==> config.mk <==
export PLATFORM = asap7
export DESIGN_NAME = alu_uart_interface
export DESIGN_NICKNAME = d
export VERILOG_FILES = /design/src/rtl/alu_pkg.sv /design/src/rtl/alu_uart_interface_timeout.sv /design/src/rtl/alu_uart_interface.sv
export SDC_FILE = /design/constraint.sdc
export NUM_CORES = 1
export LEC_CHECK = 0
export ABC_AREA = 1
export BUFFER_PORTS_ARGS = -buffer_cell BUFx2_ASAP7_75t_R
export CELL_PAD_IN_SITES_DETAIL_PLACEMENT = 2
export CELL_PAD_IN_SITES_GLOBAL_PLACEMENT = 2
export CORE_ASPECT_RATIO = 1.5
export CORE_MARGIN = 1.5
export CORE_UTILIZATION = 42
export CORNER = BC
export DETAILED_ROUTE_END_ITERATION = 6
export PLACE_DENSITY_LB_ADDON = 0.1
export SLEW_MARGIN = 25
export SYNTH_ARGS = -nofsm -noshare
export SYNTH_HDL_FRONTEND = slang
export SYNTH_SLANG_ARGS = --single-unit
==> constraint.sdc <==
# times in ps, capacitances in fF
create_clock -name i_clk -period 378 [get_ports i_clk]
set_input_delay 37.8 -clock i_clk [delete_from_list [all_inputs] [get_ports i_clk]]
set_output_delay 37.8 -clock i_clk [all_outputs]
set_load 1 [all_outputs]
==> src/rtl/alu_pkg.sv <==
// Shared ALU definitions: default widths, opcode encodings, opcode check.
package alu_pkg;

  localparam int ALU_NB_DATA = 8;
  localparam int ALU_NB_OP   = 6;

  localparam logic [ALU_NB_OP-1:0] OP_ADD = 6'b100000;
  localparam logic [ALU_NB_OP-1:0] OP_SUB = 6'b100010;
  localparam logic [ALU_NB_OP-1:0] OP_AND = 6'b100100;
  localparam logic [ALU_NB_OP-1:0] OP_OR  = 6'b100101;
  localparam logic [ALU_NB_OP-1:0] OP_XOR = 6'b100110;
  localparam logic [ALU_NB_OP-1:0] OP_SRA = 6'b000011;
  localparam logic [ALU_NB_OP-1:0] OP_SRL = 6'b000010;
  localparam logic [ALU_NB_OP-1:0] OP_NOR = 6'b100111;

  // True when the opcode is one the ALU implements.
  function automatic logic op_valid(input logic [ALU_NB_OP-1:0] op);
    case (op)
      OP_ADD, OP_SUB, OP_AND, OP_OR,
      OP_XOR, OP_SRA, OP_SRL, OP_NOR: return 1'b1;
      default:                        return 1'b0;
    endcase
  endfunction

endpackage

==> src/rtl/alu_uart_interface_timeout.sv <==
// Inter-byte watchdog: counts enabled cycles since the last clear and
// saturates at TIMEOUT, flagging expiry while enabled.
module byte_timeout_counter #(
  parameter int TIMEOUT = 100000
) (
  input  logic i_clk,
  input  logic i_reset,
  input  logic i_enable,
  input  logic i_clear,
  output logic o_expired
);

  localparam int CW = $clog2(TIMEOUT + 1);

  logic [CW-1:0] cnt_q;
  logic [CW-1:0] cnt_d;
  logic          at_limit;

  assign at_limit  = (cnt_q == CW'(TIMEOUT));
  assign o_expired = i_enable && at_limit;

  // Next count: zero when idle or on a new byte, otherwise count up and hold at the limit.
  always_comb begin
    cnt_d = cnt_q;
    if (i_clear || !i_enable) begin
      cnt_d = '0;
    end else if (!at_limit) begin
      cnt_d = cnt_q + 1'b1;
    end
  end

  // Count register.
  always_ff @(posedge i_clk or posedge i_reset) begin
    if (i_reset) begin
      cnt_q <= '0;
    end else begin
      cnt_q <= cnt_d;
    end
  end

endmodule

==> src/rtl/alu_uart_interface.sv <==
// Frame controller between uart_rx, alu and uart_tx: gathers A, B, opcode,
// presents them to the ALU, and returns one response byte per frame.
module alu_uart_interface
  import alu_pkg::*;
#(
  parameter int                 NB_DATA  = ALU_NB_DATA,
  parameter int                 NB_OP    = ALU_NB_OP,
  parameter int                 TIMEOUT  = 100000,
  parameter logic [NB_DATA-1:0] ERR_CODE = 8'hFF
) (
  input  logic               i_clk,
  input  logic               i_reset,
  input  logic [NB_DATA-1:0] i_rx_data,
  input  logic               i_rx_done,
  input  logic [NB_DATA-1:0] i_alu_result,
  input  logic               i_tx_done,
  output logic [NB_DATA-1:0] o_data_A,
  output logic [NB_DATA-1:0] o_data_B,
  output logic [NB_OP-1:0]   o_op,
  output logic [NB_DATA-1:0] o_tx_data,
  output logic               o_tx_start,
  output logic               o_error
);

  typedef enum logic [2:0] {
    RX_A, RX_B, RX_OP, EXEC, SEND, WAIT_TX
  } state_t;

  state_t state_q, state_d;

  logic [NB_DATA-1:0] shadow_a_q, shadow_a_d;
  logic [NB_DATA-1:0] shadow_b_q, shadow_b_d;
  logic [NB_DATA-1:0] data_a_q, data_a_d;
  logic [NB_DATA-1:0] data_b_q, data_b_d;
  logic [NB_OP-1:0]   op_q, op_d;
  logic [NB_DATA-1:0] tx_data_q, tx_data_d;
  logic               error_q, error_d;

  logic [NB_OP-1:0] op_in;
  logic             op_ok;
  logic             in_frame;
  logic             expired;

  // Only the low opcode bits matter; anything above is ignored.
  assign op_in    = i_rx_data[NB_OP-1:0];
  assign op_ok    = op_valid(op_in);
  assign in_frame = (state_q == RX_B) || (state_q == RX_OP);

  byte_timeout_counter #(
    .TIMEOUT (TIMEOUT)
  ) u_timeout (
    .i_clk     (i_clk),
    .i_reset   (i_reset),
    .i_enable  (in_frame),
    .i_clear   (i_rx_done),
    .o_expired (expired)
  );

  // State register.
  always_ff @(posedge i_clk or posedge i_reset) begin
    if (i_reset) begin
      state_q <= RX_A;
    end else begin
      state_q <= state_d;
    end
  end

  // Next-state logic; a byte arriving together with expiry still wins.
  always_comb begin
    state_d = state_q;
    case (state_q)
      RX_A:    if (i_rx_done) state_d = RX_B;
      RX_B:    if (i_rx_done) state_d = RX_OP;
               else if (expired) state_d = RX_A;
      RX_OP:   if (i_rx_done) state_d = op_ok ? EXEC : SEND;
               else if (expired) state_d = RX_A;
      EXEC:    state_d = SEND;
      SEND:    state_d = WAIT_TX;
      WAIT_TX: if (i_tx_done) state_d = RX_A;
      default: state_d = RX_A;
    endcase
  end

  // Datapath updates: shadow capture, atomic ALU operand load, response byte.
  always_comb begin
    shadow_a_d = shadow_a_q;
    shadow_b_d = shadow_b_q;
    data_a_d   = data_a_q;
    data_b_d   = data_b_q;
    op_d       = op_q;
    tx_data_d  = tx_data_q;
    error_d    = 1'b0;
    case (state_q)
      RX_A: begin
        if (i_rx_done) shadow_a_d = i_rx_data;
      end
      RX_B: begin
        if (i_rx_done) begin
          shadow_b_d = i_rx_data;
        end else if (expired) begin
          shadow_a_d = '0;
          shadow_b_d = '0;
        end
      end
      RX_OP: begin
        if (i_rx_done) begin
          if (op_ok) begin
            data_a_d = shadow_a_q;
            data_b_d = shadow_b_q;
            op_d     = op_in;
          end else begin
            tx_data_d = ERR_CODE;
            error_d   = 1'b1;
          end
        end else if (expired) begin
          shadow_a_d = '0;
          shadow_b_d = '0;
        end
      end
      EXEC: begin
        tx_data_d = i_alu_result;
      end
      default: ;
    endcase
  end

  // Datapath registers.
  always_ff @(posedge i_clk or posedge i_reset) begin
    if (i_reset) begin
      shadow_a_q <= '0;
      shadow_b_q <= '0;
      data_a_q   <= '0;
      data_b_q   <= '0;
      op_q       <= '0;
      tx_data_q  <= '0;
      error_q    <= 1'b0;
    end else begin
      shadow_a_q <= shadow_a_d;
      shadow_b_q <= shadow_b_d;
      data_a_q   <= data_a_d;
      data_b_q   <= data_b_d;
      op_q       <= op_d;
      tx_data_q  <= tx_data_d;
      error_q    <= error_d;
    end
  end

  // Outputs; the transmit request is a decode of the single-cycle SEND state.
  always_comb begin
    o_data_A   = data_a_q;
    o_data_B   = data_b_q;
    o_op       = op_q;
    o_tx_data  = tx_data_q;
    o_error    = error_q;
    o_tx_start = (state_q == SEND);
  end

endmodule

==> asap7_excerpts/config.mk <==
# Some lines of asap7/config.mk
# The design's config.mk overrides what is set with ?=.
export DONT_USE_CELLS          = *x1p*_ASAP7* *xp*_ASAP7*
export DONT_USE_CELLS          += SDF* ICG*
export IO_PLACER_H             ?= M4
export IO_PLACER_V             ?= M5
export MIN_ROUTING_LAYER       ?= M2
export MIN_CLK_ROUTING_LAYER   ?= M4
export MAX_ROUTING_LAYER       ?= M7
==> asap7_excerpts/tech.lef <==
# Some lines of asap7/lef/asap7_tech_1x_201209.lef
LAYER M1
  TYPE ROUTING ;
  DIRECTION VERTICAL ;
  PITCH 0.036 ;
  WIDTH 0.018 ;
END M1
LAYER M2
  TYPE ROUTING ;
  DIRECTION HORIZONTAL ;
  WIDTH 0.018 ;
  PITCH 0.045 0.036 ;
END M2
LAYER M3
  TYPE ROUTING ;
  DIRECTION VERTICAL ;
  PITCH 0.036 ;
  WIDTH 0.018 ;
END M3
LAYER M4
  TYPE ROUTING ;
  DIRECTION HORIZONTAL ;
  PITCH 0.048 ;
  WIDTH 0.024 ;
END M4
LAYER M5
  TYPE ROUTING ;
  DIRECTION VERTICAL ;
  PITCH 0.048 ;
  WIDTH 0.024 ;
END M5
LAYER M6
  TYPE ROUTING ;
  DIRECTION HORIZONTAL ;
  PITCH 0.064 ;
  WIDTH 0.032 ;
END M6
LAYER M7
  TYPE ROUTING ;
  DIRECTION VERTICAL ;
  PITCH 0.064 ;
  WIDTH 0.032 ;
  TYPE ROUTING ;
  DIRECTION VERTICAL ;
END M7
# Some lines of asap7/lef/asap7sc7p5t_28_R_1x_220121a.lef
SITE asap7sc7p5t
  CLASS CORE ;
  SIZE 0.054 BY 0.270 ;
END asap7sc7p5t
==> asap7_excerpts/setRC.tcl <==
# Some lines of asap7/setRC.tcl
# Resistance in kohm and capacitance in fF, per um of wire. Final timing uses extracted values instead.
set_layer_rc -layer M2 -resistance 4.62311E-02 -capacitance 1.84542E-01
set_layer_rc -layer M3 -resistance 3.63251E-02 -capacitance 1.53955E-01
set_layer_rc -layer M4 -resistance 2.03083E-02 -capacitance 1.89434E-01
set_layer_rc -layer M5 -resistance 1.93005E-02 -capacitance 1.71593E-01
set_layer_rc -layer M6 -resistance 1.18619E-02 -capacitance 1.76146E-01
set_layer_rc -layer M7 -resistance 1.25311E-02 -capacitance 1.47030E-01
set_wire_rc -signal -resistance 3.23151E-02 -capacitance 1.73323E-01
set_wire_rc -clock -resistance 5.13971E-02 -capacitance 1.44549E-01
==> asap7_excerpts/cells.lib <==
/* Excerpt of the cell library that the flow read, with its values unchanged. It holds, for a
   selection of cell families, the type with the most total area after synthesis (run 1). Some cells
   of the worst setup path after layout (run 1) are included. Delay tables are given for some arcs
   of that path, cut to the rows and columns near its slews and loads. The other tables are samples,
   cut to their first index points. All files have the units and conditions of the first. Everything
   else is left out. */
/* asap7/lib/NLDM/asap7sc7p5t_AO_RVT_FF_nldm_211120.lib.gz */
library (asap7sc7p5t_AO_RVT_FF_nldm_211120) {
  delay_model : table_lookup;
  capacitive_load_unit (1,ff);
  leakage_power_unit : "1pW";
  time_unit : "1ps";
  voltage_unit : "1V";
  input_threshold_pct_fall : 50;
  input_threshold_pct_rise : 50;
  nom_temperature : 0;
  nom_voltage : 0.77;
  output_threshold_pct_fall : 50;
  output_threshold_pct_rise : 50;
  slew_lower_threshold_pct_fall : 10;
  slew_lower_threshold_pct_rise : 10;
  slew_upper_threshold_pct_fall : 90;
  slew_upper_threshold_pct_rise : 90;
  operating_conditions (PVT_0P77V_0C) {
    process : 1;
    temperature : 0;
    voltage : 0.77;
  }
  lu_table_template (delay_template_7x7_x1) {
    variable_1 : input_net_transition;
    variable_2 : total_output_net_capacitance;
  }
  cell (AO21x2_ASAP7_75t_R) {
    area : 0.10206;
    pin (Y) {
      direction : output;
      function : "(A1 * A2) + (B)";
      timing () {
        related_pin : "A2";
        timing_sense : positive_unate;
        timing_type : combinational;
        cell_rise (delay_template_7x7_x1) {
          index_1 ("20, 40, 80, 160");
          index_2 ("1.44, 2.88");
          values ( \
            "19.1779, 21.6981", \
            "22.9414, 25.502", \
            "27.7747, 30.4032", \
            "33.9105, 36.7729" \
          );
        }
      }
    }
    pin (A1) {
      direction : input;
      capacitance : 0.619635;
    }
    pin (A2) {
      direction : input;
      capacitance : 0.635558;
    }
    pin (B) {
      direction : input;
      capacitance : 0.635811;
    }
  }
}
/* asap7/lib/NLDM/asap7sc7p5t_INVBUF_RVT_FF_nldm_220122.lib.gz */
library (asap7sc7p5t_INVBUF_RVT_FF_nldm_211120) {
  lu_table_template (delay_template_7x7_x1) {
    variable_1 : input_net_transition;
    variable_2 : total_output_net_capacitance;
  }
  cell (INVx1_ASAP7_75t_R) {
    area : 0.04374;
    leakage_power () {
      value : 32.6162;
    }
    pin (Y) {
      direction : output;
      function : "!A";
    }
    pin (A) {
      direction : input;
      capacitance : 0.683716;
    }
  }
  cell (INVx5_ASAP7_75t_R) {
    area : 0.10206;
    pin (Y) {
      direction : output;
      function : "!A";
      timing () {
        related_pin : "A";
        timing_sense : negative_unate;
        timing_type : combinational;
        cell_rise (delay_template_7x7_x1) {
          index_1 ("40, 80, 160");
          index_2 ("11.52, 23.04, 46.08");
          values ( \
            "19.1328, 27.262, 40.0194", \
            "25.7223, 36.6503, 53.0296", \
            "34.7286, 49.5907, 71.4266" \
          );
        }
      }
    }
    pin (A) {
      direction : input;
      capacitance : 3.22842;
    }
  }
}
/* asap7/lib/NLDM/asap7sc7p5t_OA_RVT_FF_nldm_211120.lib.gz */
library (asap7sc7p5t_OA_RVT_FF_nldm_211120) {
  cell (OAI21x1_ASAP7_75t_R) {
    area : 0.11664;
    leakage_power () {
      value : 91.5746;
    }
    pin (Y) {
      direction : output;
      function : "(!A1 * !A2) + (!B)";
    }
    pin (A1) {
      direction : input;
      capacitance : 1.23921;
    }
    pin (A2) {
      direction : input;
      capacitance : 1.07892;
    }
    pin (B) {
      direction : input;
      capacitance : 1.37889;
    }
  }
}
/* asap7/lib/NLDM/asap7sc7p5t_SIMPLE_RVT_FF_nldm_211120.lib.gz */
library (asap7sc7p5t_SIMPLE_RVT_FF_nldm_250407) {
  lu_table_template (delay_template_7x7) {
    variable_1 : input_net_transition;
    variable_2 : total_output_net_capacitance;
  }
  cell (AND3x4_ASAP7_75t_R) {
    area : 0.20412;
    pin (Y) {
      direction : output;
      function : "(A * B * C)";
      timing () {
        related_pin : "B";
        timing_sense : positive_unate;
        timing_type : combinational;
        cell_fall (delay_template_7x7) {
          index_1 ("20, 40, 80");
          index_2 ("2.88, 5.76, 11.52");
          values ( \
            "23.7118, 26.1985, 30.3186", \
            "29.7758, 32.3238, 36.4965", \
            "38.5583, 41.3224, 45.7147" \
          );
        }
      }
    }
    pin (A) {
      direction : input;
      capacitance : 1.08526;
    }
    pin (B) {
      direction : input;
      capacitance : 1.04071;
    }
    pin (C) {
      direction : input;
      capacitance : 1.07619;
    }
  }
  cell (NAND2x1_ASAP7_75t_R) {
    area : 0.08748;
    cell_leakage_power : 73.0228;
    leakage_power () {
      value : 73.0228;
    }
    pin (Y) {
      direction : output;
      function : "(!A) + (!B)";
    }
    pin (A) {
      direction : input;
      capacitance : 1.07898;
    }
    pin (B) {
      direction : input;
      capacitance : 1.08055;
    }
  }
  cell (NAND2x2_ASAP7_75t_R) {
    area : 0.1458;
    pin (Y) {
      direction : output;
      function : "(!A) + (!B)";
      timing () {
        related_pin : "B";
        timing_sense : negative_unate;
        timing_type : combinational;
        cell_rise (delay_template_7x7) {
          index_1 ("10, 20");
          index_2 ("2.88, 5.76, 11.52");
          values ( \
            "10.0419, 14.0515, 21.8378", \
            "12.9648, 17.418, 25.23" \
          );
        }
      }
    }
    pin (A) {
      direction : input;
      capacitance : 2.09909;
    }
    pin (B) {
      direction : input;
      capacitance : 2.22176;
    }
  }
  cell (NOR2x1_ASAP7_75t_R) {
    area : 0.08748;
    cell_leakage_power : 45.8729;
    leakage_power () {
      value : 45.8729;
    }
    pin (Y) {
      direction : output;
      function : "(!A * !B)";
    }
    pin (A) {
      direction : input;
      capacitance : 1.08944;
    }
    pin (B) {
      direction : input;
      capacitance : 1.10419;
    }
  }
  cell (NOR2x2_ASAP7_75t_R) {
    area : 0.1458;
    pin (Y) {
      direction : output;
      function : "(!A * !B)";
      timing () {
        related_pin : "A";
        timing_sense : negative_unate;
        timing_type : combinational;
        cell_fall (delay_template_7x7) {
          index_1 ("20, 40");
          index_2 ("5.76, 11.52, 23.04");
          values ( \
            "16.8879, 23.7455, 37.2477", \
            "21.8272, 29.9906, 43.7167" \
          );
        }
      }
    }
    pin (A) {
      direction : input;
      capacitance : 2.10831;
    }
    pin (B) {
      direction : input;
      capacitance : 2.22658;
    }
  }
}
/* asap7/lib/NLDM/asap7sc7p5t_SEQ_RVT_FF_nldm_220123.lib */
library (asap7sc7p5t_SEQ_RVT_FF_nldm_220123) {
  lu_table_template (delay_template_7x7) {
    variable_1 : input_net_transition;
    variable_2 : total_output_net_capacitance;
  }
  power_lut_template (passive_power_template_7x1) {
    variable_1 : input_transition_time;
  }
  cell (DFFASRHQNx1_ASAP7_75t_R) {
    area : 0.37908;
    leakage_power () {
      value : 190.671;
    }
    pin (QN) {
      direction : output;
      function : "IQN";
      timing () {
        related_pin : "CLK";
        timing_sense : non_unate;
        timing_type : rising_edge;
        cell_fall (delay_template_7x7) {
          index_1 ("10, 20, 40");
          index_2 ("2.88, 5.76, 11.52");
          values ( \
            "48.2945, 57.9249, 73.4601", \
            "51.0991, 60.73, 76.2625", \
            "55.2367, 64.8754, 80.4174" \
          );
        }
      }
    }
    pin (CLK) {
      direction : input;
      capacitance : 0.503152;
      internal_power () {
        when : "(!D * !RESETN * !SETN * !QN)";
        rise_power (passive_power_template_7x1) {
          index_1 ("5, 10, 20");
          values ( \
            "0.3345, 0.32966, 0.324972" \
          );
        }
      }
    }
    pin (D) {
      direction : input;
      capacitance : 0.623429;
    }
    pin (RESETN) {
      direction : input;
      capacitance : 0.802909;
    }
    pin (SETN) {
      direction : input;
      capacitance : 1.16446;
    }
    ff (IQN,IQNN) {
      clear : "!SETN";
      clocked_on : "CLK";
      next_state : "!D";
      preset : "!RESETN";
    }
  }
}
After elaboration in Yosys (flattened, before gate mapping):

Cells that the tools add are included.

* bits in latches: 0
* RAM bits: 0
* output and inout bits: 32
* register bits: 67
* memories kept: 0
* bits in read-only memories: 0
* logic and storage cells: 71

* shift-type cells: 0
* equality and inequality tests: 22
* div/mod/pow operators: 0
* bitwise logic cells: 0
* mux-type cells: 24
* add/subtract/negate cells: 1
* multiply operators: 0
* reductions and logical operators: 15
* $lt $le $gt $ge: 0

Operators by type and width (count)
* 2-to-1 mux 8 bit: 8
* case mux 8 bit (2 select lines): 3
* == test 6 bit (second input constant): 6
* 2-to-1 mux 17 bit: 2
* 2-to-1 mux 3 bit: 6
* case mux 3 bit (6 select lines): 1
* adder 17 x 1 -> 17 bit (second input constant): 1
* == test 17 bit (second input constant): 1
* != test 2 bit (second input constant): 7
* == test 6 x 2 -> 1 bit (second input constant): 2
* OR reduction 8 bit: 1
* == test 3 x 2 -> 1 bit (second input constant): 2
* == test 3 bit (second input constant): 2
* AND reduction 3 bit: 2
* nonzero test 2 bit: 3
* 2-to-1 mux 1 bit: 4
* AND reduction 2 bit: 2
* AND reduction 4 bit: 1
* == test 3 x 1 -> 1 bit (second input constant): 1
* zero test 3 bit: 1
* logical OR 1 bit: 2
* != test 2 x 1 -> 1 bit (second input constant): 1
* OR reduction 2 bit: 1
* logical AND 1 bit: 1
* zero test 1 bit: 1

Depth between registers and ports, before layout:

Gate-level depths: netlist (run 1).

* word-level depth: 6
* depth in mapped cells: 9
* depth with buffers taken out: 8

Cells and area by module:

From an unflattened synthesis (run 1), not the netlist that was laid out.

* cells, all modules: 439
* area total of the unflattened synthesis: 59.297 um2

By module, submodules not included
* alu_uart_interface: cells each 297, instances 1, area an instance 41.232 um2
* byte_timeout_counter: cells each 142, instances 1, area an instance 18.065 um2

Worst setup path after synthesis (run 1):

Ideal clock, no wire load.

* path kind: register to register
* start: register state_q[2]
* end: register data_a_q[0] (netlist: o_data_A[0])
* stages on the path, launching flop included: 7
* clock period less this slack: 178.7 ps
* setup time: 14.6 ps
* slack: 199.3 ps
* data arrival time: 164.0 ps
* data required time: 363.4 ps
* buffers on the path: 1
* path through: DFFASRHQNx1 -> AND3x4 -> NAND2x2 -> NOR2x2 -> INVx5 -> BUFx3 -> AO21x2

* longest elaborated chain between the ends: 2

RTL lines
* from (decl): line alu_uart_interface.sv:29 `state_t state_q, state_d;`
* from (signal assigned): line alu_uart_interface.sv:64 `state_q <= state_d;`
* == test 3 x 2 -> 1 bit: line alu_uart_interface.sv:93 `case (state_q)`
* AND reduction 3 bit (no line)
* to (signal assigned): line alu_uart_interface.sv:140 `data_a_q <= data_a_d;`
* to (decl): line alu_uart_interface.sv:33 `logic [NB_DATA-1:0] data_a_q, data_a_d;`

Every way passes these cells.
A chain may end at the register's enable or synchronous reset.

Worst setup path in the final report (run 1):

* start: register state_q[2]
* end: register data_b_q[2] (netlist: o_data_B[2])

* longest elaborated chain between the ends: 2

RTL lines
* == test 3 x 2 -> 1 bit: line alu_uart_interface.sv:93
* AND reduction 3 bit (no line)
* to (signal assigned): line alu_uart_interface.sv:141 `data_b_q <= data_b_d;`
* to (decl): line alu_uart_interface.sv:34 `logic [NB_DATA-1:0] data_b_q, data_b_d;`

Every way passes these cells.

The excerpt's cells in the synthesized netlist (run 1):

Instances and area
* DFFASRHQNx1: count 67, total area 25.398 um2
* NOR2x1: count 42, total area 3.674 um2
* NAND2x1: count 34, total area 2.974 um2
* INVx1: count 62, total area 2.712 um2
* OAI21x1: count 22, total area 2.566 um2
* AO21x2: count 14, total area 1.429 um2
* NOR2x2: count 6, total area 0.875 um2
* NAND2x2: count 4, total area 0.583 um2
* AND3x4: count 1, total area 0.204 um2
* INVx5: count 1, total area 0.102 um2
* types not in the excerpt (21): count 79, total area 8.646 um2
* all cells: count 332, total area 49.164 um2

Worst setup path after layout (run 1), arc by arc:

With extracted wires. A load is pins plus wire; the timer also models wire resistance, so a delay can differ from the table's value at that load.

* path kind: register to register
* clock arrival at the launching flip-flop: 45.9 ps

Arc by arc
* DFFASRHQNx1: arc CLK->QN, edge in and out rise->fall, input wire delay 0.0 ps, input slew 15.8 ps, output load 5.97 fF, arc delay 60.0 ps, output arrival 105.8 ps
* AND3x4: arc B->Y, edge in and out fall->fall, input wire delay 0.3 ps, input slew 42.5 ps, output load 4.87 fF, arc delay 31.9 ps, output arrival 138.0 ps
* NAND2x2: arc B->Y, edge in and out fall->rise, input wire delay 0.5 ps, input slew 12.3 ps, output load 5.60 fF, arc delay 14.4 ps, output arrival 152.9 ps
* NOR2x2: arc A->Y, edge in and out rise->fall, input wire delay 0.4 ps, input slew 23.4 ps, output load 16.03 fF, arc delay 29.1 ps, output arrival 182.4 ps
* INVx5: arc A->Y, edge in and out fall->rise, input wire delay 2.0 ps, input slew 48.9 ps, output load 30.60 fF, arc delay 31.1 ps, output arrival 215.5 ps
* AO21x2: arc A2->Y, edge in and out rise->rise, input wire delay 7.7 ps, input slew 55.4 ps, output load 0.83 fF, arc delay 23.7 ps, output arrival 246.9 ps

* data arrival time: 247.0 ps
* data required time: 412.0 ps
* slack: 165.0 ps

==> impl_metrics.ini, run 1 <==
[sta]
whs_ps = 2.58
setup_slack_ps = 165
rsz0062_at_grt = no
fmax_mhz = 4690
hold_viol_final = 0
fin_crit_sh_pct = 56.3
tns_ps = 0
worst_pin_slew_ps = 221
drv_slew = 0
relSlewSlack_pct = 31.0
skew_ps = 3.08
setup_violations = 0
fin_crit_ps = 213

[clocking]
cts_sinks = 67
clock_path_buffers = 2
clk_latency_ps = 47
cts_setup_buffers = 0
cts_max_level = 3
cts_made_buffers = 9
cts.repair.resized = 0
cts_tree = built
clockRootBuffer = BUFx4
path_clk_slew_ps = 16

[logic_synthesis]
avgSynthCellArea_sq_um = 0.148
synth.top_cell.area_share_pct = 51.7
synth_compound_area_share_pct = 16.8
yosysUniqueCellTypes = 31
synth_xor_area_share_pct = 0
synthSimpleGateAreaFrac_pct = 23.7
synth_comb_area_leader = simple AND/OR/NAND/NOR gates
synth_common_cells = 67 x DFFASRHQNx1, 62 x INVx1, 42 x NOR2x1
synthArstFlopShare_pct = 100
ys_seq_area_share_pct = 51.7
synth_flop_cell = DFFASRHQNx1
syn_area_sq_um = 49.2
synth_top_cell_by_area = DFFASRHQNx1
synth-seq-cells = 67
synth_adder_area_share_pct = 0
yosysWarnings = 1
syn_inst = 332
post-synth-top-count-cell = DFFASRHQNx1
yosys-top-cells-area = DFFASRHQNx1 52%, NOR2x1 7.5%, NAND2x1 6.0%

[worst_setup_path]
slowest_stage = DFFASRHQNx1
crit_chain = AND3x4 > NAND2x2 > NOR2x2 > INVx5 > AO21x2
crit_path_end_kind = register
r2r-end = o_data_B[2]
worstRegToRegCells = 5
critPathKind = register to register
startpoint_type = register
cp_max_fo = 32
crit_arrival_ps = 247
cp.required_ps = 412
worst_r2r_startpoint = state_q[2]
endpoint = o_data_B[2]
r2r_slack_ps = 165
critPathLaunch = state_q[2]
cpPeakStageDelay_ps = 60

[floorplan]
dieArea_sq_um = 192
core_sq_um = 114
io_pins = 52
initial_utilization_pct = 43.1
die-width_um = 11.8
row_count = 48
die_h_um = 16.3

[cells_and_area]
seq_area_sq_um = 25.4
fillers = 792
stdcell_area_sq_um = 60.0
n_antenna_cell = 0
multi_input_comb_area_sq_um = 19.9
syn2layout_area_growth_pct = 22.0
drive_above_1_share_pct = 25.8
nNetsFinal = 476

[global_route]
gr-total-overflow = 0
grtUsageTotal_pct = 6.66
grt_max_degree = 68
first_global_vias = 3312
grt_pass1_wl_um = 1620

[power]
power.density_nw_per_um2 = 17300
p_leak_nw = 26.9
vdd_drop_max_v = 0.00353
p_total_w = 0.00104

[placed_design]
dp_slack_ps = 167
io_buffers = 51
post_dp_cell_area_sq_um = 57.8
gp_congestion = 0.515
hpwl_um = 777

[worst_hold_path]
hp-class = input pin to register

[drt]
drt_iter0_drc = 80
vias_per_cell = 5.66
ant_nets = 0
wire_per_inst_um = 1.79
num_vias = 3153
totalWireLength_um = 995
drt_drc_violations_left = 0
dr.pass1.iters = 2

[outcome]
status = completed

[job]
maxCapViolCount = 0
[report_power, final]
part | switching (W) | internal, W
Sequential | 0.0000711 | 0.000367
Combinational | 0.000200 | 0.000176
Clock | 0.0000962 | 0.000128
Total | 0.000368 | 0.000671
[layer usage]
metal	routed length (um)	track usage, %	up-vias	part of all wire (%)
M7	0	0	-	0
M6	0	0	0	0
M5	44	2.73	0	4.4
M4	41	1.54	44	4.1
M3	582	15.8	106	58
M2	326	11.9	1789	33
M1	-	-	1214	-
[how the worst min path moves through the flow]
stage                     from      endpoint  slack (ps)  cells after the start
6_report       i_alu_result[1]  o_tx_data[1]           3                      3
5_1_grt        i_alu_result[7]  o_tx_data[7]         0.2                      3
4_1_cts        i_alu_result[3]  o_tx_data[3]         0.6                      3
3_5_place_dp      o_tx_data[1]  o_tx_data[1]          39                      1
3_3_place_gp      o_tx_data[1]  o_tx_data[1]          38                      1
2_1_floorplan     o_tx_data[0]  o_tx_data[0]          37                      1
[kinds of logic after synthesis]
logic type	after synthesis
AND/OR/NAND/NOR	119
other	1
flip-flops	67
AO/OA/AOI/OAI	73
buffers and inverters	72
[worst max-delay path: cells and delay by family (launching register included)]
family | cells | cell delay, ps
AND/OR/NAND/NOR | 3 | 75
flip-flops | 1 | 60
buffers and inverters | 1 | 31
AO/OA/AOI/OAI | 1 | 24
[sequential cells by signal (all words and copies together), names as in the netlist]
signal	count
o_data_A	8
o_data_B	8
o_error	1
o_op	6
o_tx_data	8
shadow_a_q	8
shadow_b_q	8
state_q	3
u_timeout.cnt_q	17
[area by class of cell]
cell class / count / share of cell area [%]
tie cells: 67 / 4.89
well taps: 96 / 4.67
flip-flops and latches: 67 / 42.3
multi-input cells: 192 / 33.3
clock buffers: 14 / 3.11
clock inverters: 2 / 0.267
inverters: 66 / 5.03
repair buffers: 53 / 6.44
[metrics by stage]
stage / util [%] / cells
floorplan: - / 398
global placement: 50.7 / 539
detailed placement: 50.7 / 539
CTS: 52.5 / 555
global route: 52.6 / 557
finish: 52.6 / 557
[placed cells by master (no fill, tap or decap)]
master,Yosys,routed
BUFx4,0,9
NAND2x2,4,4
AO21x2,14,14
AOI21x1,8,8
NOR2x1,42,42
BUFx2,1,54
NOR2x2,6,6
BUFx8,0,1
NOR3x1,3,3
OR4x1,1,1
OA21x2,8,8
INVx5,1,1
BUFx12,0,3
NAND2x1,34,34
TIEHIx1,1,67
AND3x2,1,1
OR2x6,1,1
AND3x4,1,1
INVx2,2,3
AO211x2,1,1
NAND3x1,3,3
DFFASRHQNx1,67,67
OAI21x1,22,22
INVx1,62,61
AND3x1,14,14
INVx4,0,1
AOI211x1,1,1
AND2x2,9,9
AO21x1,11,11
INVx3,1,2
AOI22x1,8,8
[what timing repair did]
action | CTS | global route
endpoints found under the setup margin | 0 | 0
hold buffers | 0 | 2
endpoints found under the hold margin | 0 | 2
(Power assumes the default switching activity.)
==> inputs of run 2 (changes only) <==
--- a/config.mk
+++ b/config.mk
@@ -5,13 +5,13 @@
 export SDC_FILE = /design/constraint.sdc
 export NUM_CORES = 1
 export LEC_CHECK = 0
-export ABC_AREA = 1
+export ABC_AREA = 0
 export BUFFER_PORTS_ARGS = -buffer_cell BUFx2_ASAP7_75t_R
 export CELL_PAD_IN_SITES_DETAIL_PLACEMENT = 2
 export CELL_PAD_IN_SITES_GLOBAL_PLACEMENT = 2
 export CORE_ASPECT_RATIO = 1.5
 export CORE_MARGIN = 1.5
-export CORE_UTILIZATION = 42
+export CORE_UTILIZATION = 36
 export CORNER = BC
 export DETAILED_ROUTE_END_ITERATION = 6
 export PLACE_DENSITY_LB_ADDON = 0.1
==> constraint.sdc (replaced) <==
# times in ps, capacitances in fF
create_clock -name i_clk -period 185 [get_ports i_clk]
set_input_delay 18.5 -clock i_clk [delete_from_list [all_inputs] [get_ports i_clk]]
set_output_delay 18.5 -clock i_clk [all_outputs]
set_load 1 [all_outputs]
==> run 2 against run 1 <==
  * Die area rose by 14%
  * Utilization fell by 3.6 points
  * Non-clock buffer count rose by 67
  * Setup slack got worse by 160 ps
  * Synthesized cell count fell by 0.60%
  * Global-route usage fell by 0.12 points
  * Combinational power rose by 140%
  * Routed wire length rose by 17%
  * Sequential power rose by 110%
  * Clock-buffer cell count fell by 3
  * Hold slack got worse by 0.41 ps
==> impl_metrics.ini, run 2 <==
[outcome]
status = completed

[power]
netSwitchingFraction_pct = 34.8
p_comb_share_pct = 40.5
power_frac_seq_pct = 41.5
p_leak_nw = 33.7
power.density_nw_per_um2 = 33400
p_sw_w = 0.000763
vdd_drop_max_v = 0.00799
power_frac_clock_pct = 17.9
p_int_w = 0.00143

[sta]
tns_ps = 0
fin_crit_ps = 185
relSlewSlack_pct = 69.9
fmax_mhz = 5420
skew_ps = 2.58
drv_slew = 0
hold_viol_final = 0
setup_slack_ps = 0.361
setup_violations = 0
whs_ps = 2.17
fin_crit_sh_pct = 99.8
worst_pin_slew_ps = 96.3
rsz0062_at_grt = yes

[job]
maxCapViolCount = 0

[placed_design]
hpwl_um = 869
io_buffers = 51
gp_congestion = 0.524
dp_slack_ps = -2.01

[clocking]
path_clk_slew_ps = 17
clock_path_buffers = 2
cts_sinks = 67
cts_max_level = 3
clk_latency_ps = 47
cts_made_buffers = 9
cts_tree = built
clockRootBuffer = BUFx4

[cells_and_area]
largest_reg_flops = 17
seq_area_sq_um = 25.4
regMostFlops = u_timeout.cnt_q
multi_input_comb_area_sq_um = 20.7
syn2layout_area_growth_pct = 31.7
nNetsFinal = 528
drive_above_1_share_pct = 36.3
fillers = 913
mostFrequentLayoutCells = 84 x BUFx2, 67 x DFFASRHQNx1, 67 x TIEHIx1
n_antenna_cell = 0
final_common_cell = BUFx2

[logic_synthesis]
syn_inst = 330
synth.top_cell.area_share_pct = 50.9
syn_area_sq_um = 49.9
avgSynthCellArea_sq_um = 0.151
synthArstFlopShare_pct = 100
yosysWarnings = 1
ys_seq_area_share_pct = 50.9
synth_flop_cell = DFFASRHQNx1
synth_common_cells = 67 x DFFASRHQNx1, 53 x INVx1, 23 x AND4x1
post-synth-top-count-cell = DFFASRHQNx1
synth-seq-cells = 67
yosys-top-cells-area = DFFASRHQNx1 51%, AOI21x1 4.9%, AND4x1 4.7%
yosysUniqueCellTypes = 34
synth_top_cell_by_area = DFFASRHQNx1

[global_route]
grt_max_degree = 68
first_global_vias = 3759
grt_pass1_wl_um = 1860
gr-total-overflow = 0
grtUsageTotal_pct = 6.54

[drt]
wire_per_inst_um = 1.89
totalWireLength_um = 1170
dr.pass1.iters = 3
ant_nets = 0
num_vias = 3726
vias_per_cell = 6.04
drt_drc_violations_left = 0
drt_iter0_drc = 82

[floorplan]
die-width_um = 12.6
die_h_um = 17.4
dieArea_sq_um = 220
row_count = 52
core_sq_um = 134
initial_utilization_pct = 37.2
io_pins = 52

[worst_setup_path]
crit_path_end_kind = register
cp.required_ps = 230
r2r_slack_ps = 0.4
cp_max_fo = 4
worstRegToRegCells = 5
critPathKind = register to register
startpoint_type = register
crit_arrival_ps = 230
worst_r2r_startpoint = u_timeout.cnt_q[4]
critPathLaunch = u_timeout.cnt_q[4]
endpoint = u_timeout.cnt_q[16]
r2r-end = u_timeout.cnt_q[16]

[worst_hold_path]
hp-class = input pin to register
==> run 2: cell count changes after synthesis, moves of 9 or more <==
| cell | previous run | this run |
|---|---|---|
| BUFx2 | 1 | 16 |
| OAI21x1 | 22 | 5 |
| NOR2x1 | 42 | 21 |
| AO221x1 | 0 | 9 |
| AND4x1 | 0 | 23 |
| AO21x2 | 14 | 0 |
| INVx1 | 62 | 53 |
| NAND2x1 | 34 | 9 |
| AOI21x1 | 8 | 21 |
==> run 2: how the worst min path moves through the flow <==
| stage | from | cells after the start | slack, ps | to |
|---|---|---|---|---|
| global placement | i_alu_result[4] | 2 | 35 | o_tx_data[4] |
| CTS | i_rx_data[1] | 3 | 1 | shadow_a_q[1] |
| global route | i_rx_data[3] | 3 | 0.2 | shadow_a_q[3] |
| finish | i_rx_data[3] | 3 | 2 | shadow_a_q[3] |
| detailed placement | i_alu_result[4] | 2 | 35 | o_tx_data[4] |
| floorplan | i_rx_data[0] | 1 | 22 | shadow_a_q[0] |
==> run 2: metal layers <==
layer / global-route usage [%] / vias up / routed length [um]
M6: 0 / 0 / 0
M5: 2.05 / 0 / 34
M7: 0 / - / 0
M1: - / 1424 / -
M3: 15.4 / 131 / 669
M4: 1.97 / 38 / 62
M2: 12.1 / 2133 / 402
==> run 2: cell type report <==
type / instances / share of cell area [%]
inverter: 53 / 3.62
multi-input combinational: 190 / 31.5
tie: 67 / 4.46
tap: 104 / 4.61
sequential: 67 / 38.6
clock buffer: 11 / 1.86
timing repair buffer: 120 / 14.7
clock inverter: 5 / 0.665
==> run 2: what timing repair did <==
item                                    CTS  global route
endpoints found under the hold margin    54             4
hold buffers                             29             4
resized for setup                         2             6
pin swaps                                 0             8
endpoints found under the setup margin    9            16
setup buffers                             1             3
==> run 2: cells by family (layout without fill, tap and decap cells) <==
logic type,count (synthesis),after routing,synth area share [%]
AO/OA/AOI/OAI,70,70,17.8
XOR/XNOR,6,6,1.93
buffers and inverters,72,189,7.63
flip-flops,67,67,50.9
other,1,67,0.0877
AND/OR/NAND/NOR,114,114,21.7
==> run 2: power groups by stage <==
stage	logic (W)	clock network, W	registers, W
global placement	0.000842	0	0.000923
detailed placement	0.000853	0	0.000929
CTS	0.000875	0.000397	0.000914
global route	0.000940	0.000414	0.000925
floorplan	0.000592	0	0.000921
finish	0.000889	0.000394	0.000912
==> run 2: metrics by stage <==
stage | total power (W) | std cells | utilization [%] | area, sq um
detailed placement | 0.00178 | 564 | 45.6 | 61.1
global placement | 0.00177 | 564 | 45.6 | 61.1
floorplan | 0.00151 | 396 | - | 52.8
global route | 0.00228 | 617 | 49.0 | 65.7
CTS | 0.00219 | 610 | 48.5 | 65.0
finish | 0.00219 | 617 | 49.0 | 65.7
==> run 2: worst max-delay path: stages (launching register included) <==
cell,delay [ps]
DFFASRHQNx1,45
OR5x1,43
BUFx3,21
OR3x4,35
OR4x1,26
AND3x1,13
==> inputs of run 3 (changes only) <==
--- a/config.mk
+++ b/config.mk
@@ -14,7 +14,7 @@
 export CORE_UTILIZATION = 36
 export CORNER = BC
 export DETAILED_ROUTE_END_ITERATION = 6
-export PLACE_DENSITY_LB_ADDON = 0.1
+export PLACE_DENSITY = 0.76
 export SLEW_MARGIN = 25
 export SYNTH_ARGS = -nofsm -noshare
 export SYNTH_HDL_FRONTEND = slang
==> run 3 against run 2 <==
  * The run now ends with negative setup slack unresolved
  * Clock power up 1%
  * Global-route usage increased by 0.34 points
  * Hold slack improved by 0.069 ps
  * Die area unchanged
  * Via count increased by 1.6%
  * Routed wire length rose by 5.8%
  * Design area down 0.11%
  * Critical path type unchanged
  * Critical endpoint is now u_timeout.cnt_q[12]
==> impl_metrics.ini, run 3 (synthesis results as in run 2) <==
[global_route]
grt_max_degree = 29
grtUsagem4_pct = 2.19
gr-usage-m3_pct = 16.3
grt_busiest_layer = M3
grt_pass1_wl_um = 1950
m2_usage_pct = 12.8
first_global_vias = 3808
gr-total-overflow = 0
grtUsageTotal_pct = 6.88

[cells_and_area]
stdcell_area_sq_um = 65.7
n_antenna_cell = 0
largest_reg_flops = 17
regMostFlops = u_timeout.cnt_q
mostFrequentLayoutCells = 83 x BUFx2, 67 x DFFASRHQNx1, 67 x TIEHIx1
drive_above_1_share_pct = 36.4
syn2layout_area_growth_pct = 31.6
nNetsFinal = 526
fillers = 882
final_common_cell = BUFx2
fin_util_pct = 48.9

[worst_setup_path]
critPathLaunch = u_timeout.cnt_q[4]
cpPeakStageDelay_ps = 49
crit_chain = OR5x2 > OR5x1 > XOR2x2 > AND2x2
worst_r2r_startpoint = u_timeout.cnt_q[4]
crit_path_end_kind = register
critPathBufInv = 0
r2r_slack_ps = -7
cp_max_fo = 6
crit_arrival_ps = 226
critical-path-top-delay-family = simple AND/OR/NAND/NOR gates
slowest_stage = OR5x2
endpoint = u_timeout.cnt_q[12]
worstRegToRegCells = 4
r2r-end = u_timeout.cnt_q[12]
critical_path_depth = 4
critPathKind = register to register
cp.required_ps = 218
startpoint_type = register

[floorplan]
die_h_um = 17.4
dieArea_sq_um = 220
row_count = 52
initial_utilization_pct = 37.2
core_sq_um = 134
die-width_um = 12.6
io_pins = 52

[job]
maxCapViolCount = 0

[drt]
vias_per_cell = 6.15
totalWireLength_um = 1240
num_vias = 3785
drt_iter0_drc = 52
wire_per_inst_um = 2.01
drt_drc_violations_left = 0
ant_nets = 0
dr.pass1.iters = 3

[power]
power.density_nw_per_um2 = 33200
p_leak_nw = 33.7
vdd_drop_max_v = 0.00731

[clocking]
path_clk_slew_ps = 17
cts_made_buffers = 9
cts_tree = built
cts_max_level = 3
clk_latency_ps = 46
cts_sinks = 67
clockRootBuffer = BUFx4
clock_path_buffers = 2

[sta]
rsz0062_at_grt = yes
setup_violations = 6
hold_viol_final = 0
whs_ps = 2.24
relSlewSlack_pct = 74.9
fmax_mhz = 5200
fin_crit_ps = 192
fin_crit_sh_pct = 104
worst_pin_slew_ps = 80.2
drv_slew = 0
setup_slack_ps = -7.38
skew_ps = 2.90

[worst_hold_path]
hp-class = input pin to register

[outcome]
violations = negative setup slack
status = finished with violations

[placed_design]
post_dp_cell_area_sq_um = 61.3
io_buffers = 51
hpwl_um = 929
gp_congestion = 0.546
[run 3: changes by cell type in the layout (fill, tap and decap cells not counted), moves of 2 or more]
| cell | change |
|---|---|
| AND4x2 | +2 |
| INVx5 | -2 |
| AND4x1 | -2 |
| BUFx6f | -2 |
[run 3: through the flow]
stage               std cells  TNS (ps)  worst slack [ps]  total power [W]
finish                    615     -19.7             -7.38          0.00218
floorplan                 396     -31.4             -11.9          0.00151
global route              615     -39.0             -9.76          0.00226
CTS                       613     -35.4             -8.19          0.00219
global placement          566     -12.2             -3.54          0.00176
detailed placement        566     -49.0             -5.77          0.00178
[run 3: how the worst min path moves through the flow]
stage,cells past startpoint,end,slack (ps),start
4_1_cts,3,shadow_a_q[1],1,i_rx_data[1]
3_3_place_gp,2,o_data_B[5],35,i_reset
2_1_floorplan,1,shadow_a_q[0],22,i_rx_data[0]
6_report,3,shadow_a_q[1],2,i_rx_data[1]
3_5_place_dp,2,o_tx_data[7],35,i_alu_result[7]
5_1_grt,3,shadow_a_q[0],0.3,i_rx_data[0]
[run 3: power by group]
group          internal, W  total (W)  switching [W]  leakage, nW
sequential        0.000769   0.000916       0.000147         7.79
combinational     0.000458   0.000866       0.000408         24.5
clock             0.000199   0.000399       0.000200         1.33
[run 3: worst register-to-register path, stage by stage, from the launching register on]
cell	delay, ps
DFFASRHQNx1	43
OR5x2	49
OR5x1	46
XOR2x2	28
AND2x2	14
[run 3: layout make-up]
cell class | count | area (sq um) | area share [%]
clock buffer | 13 | 1.47 | 2.24
clock inverter | 3 | 0.248 | 0.378
inverter | 53 | 2.35 | 3.58
multi-input combinational | 191 | 20.9 | 31.9
sequential | 67 | 25.4 | 38.7
tap | 104 | 3.03 | 4.62
tie | 67 | 2.93 | 4.46
timing repair buffer | 117 | 9.29 | 14.1
[run 3: per-layer routing]
metal / vias to the layer above / wire (um)
M4: 35 / 75
M3: 158 / 721
M5: 0 / 29
M1: 1421 / -
M7: - / 0
M6: 0 / 0
M2: 2171 / 410
[run 3: repair_timing]
action / in CTS / in global routing
resized for setup: 1 / 6
pin swaps: 3 / 10
gates cloned: 0 / 1
endpoints found under the hold margin: 39 / 0
hold buffers: 30 / 0
setup buffers: 1 / 1
setup endpoints to repair: 14 / 32
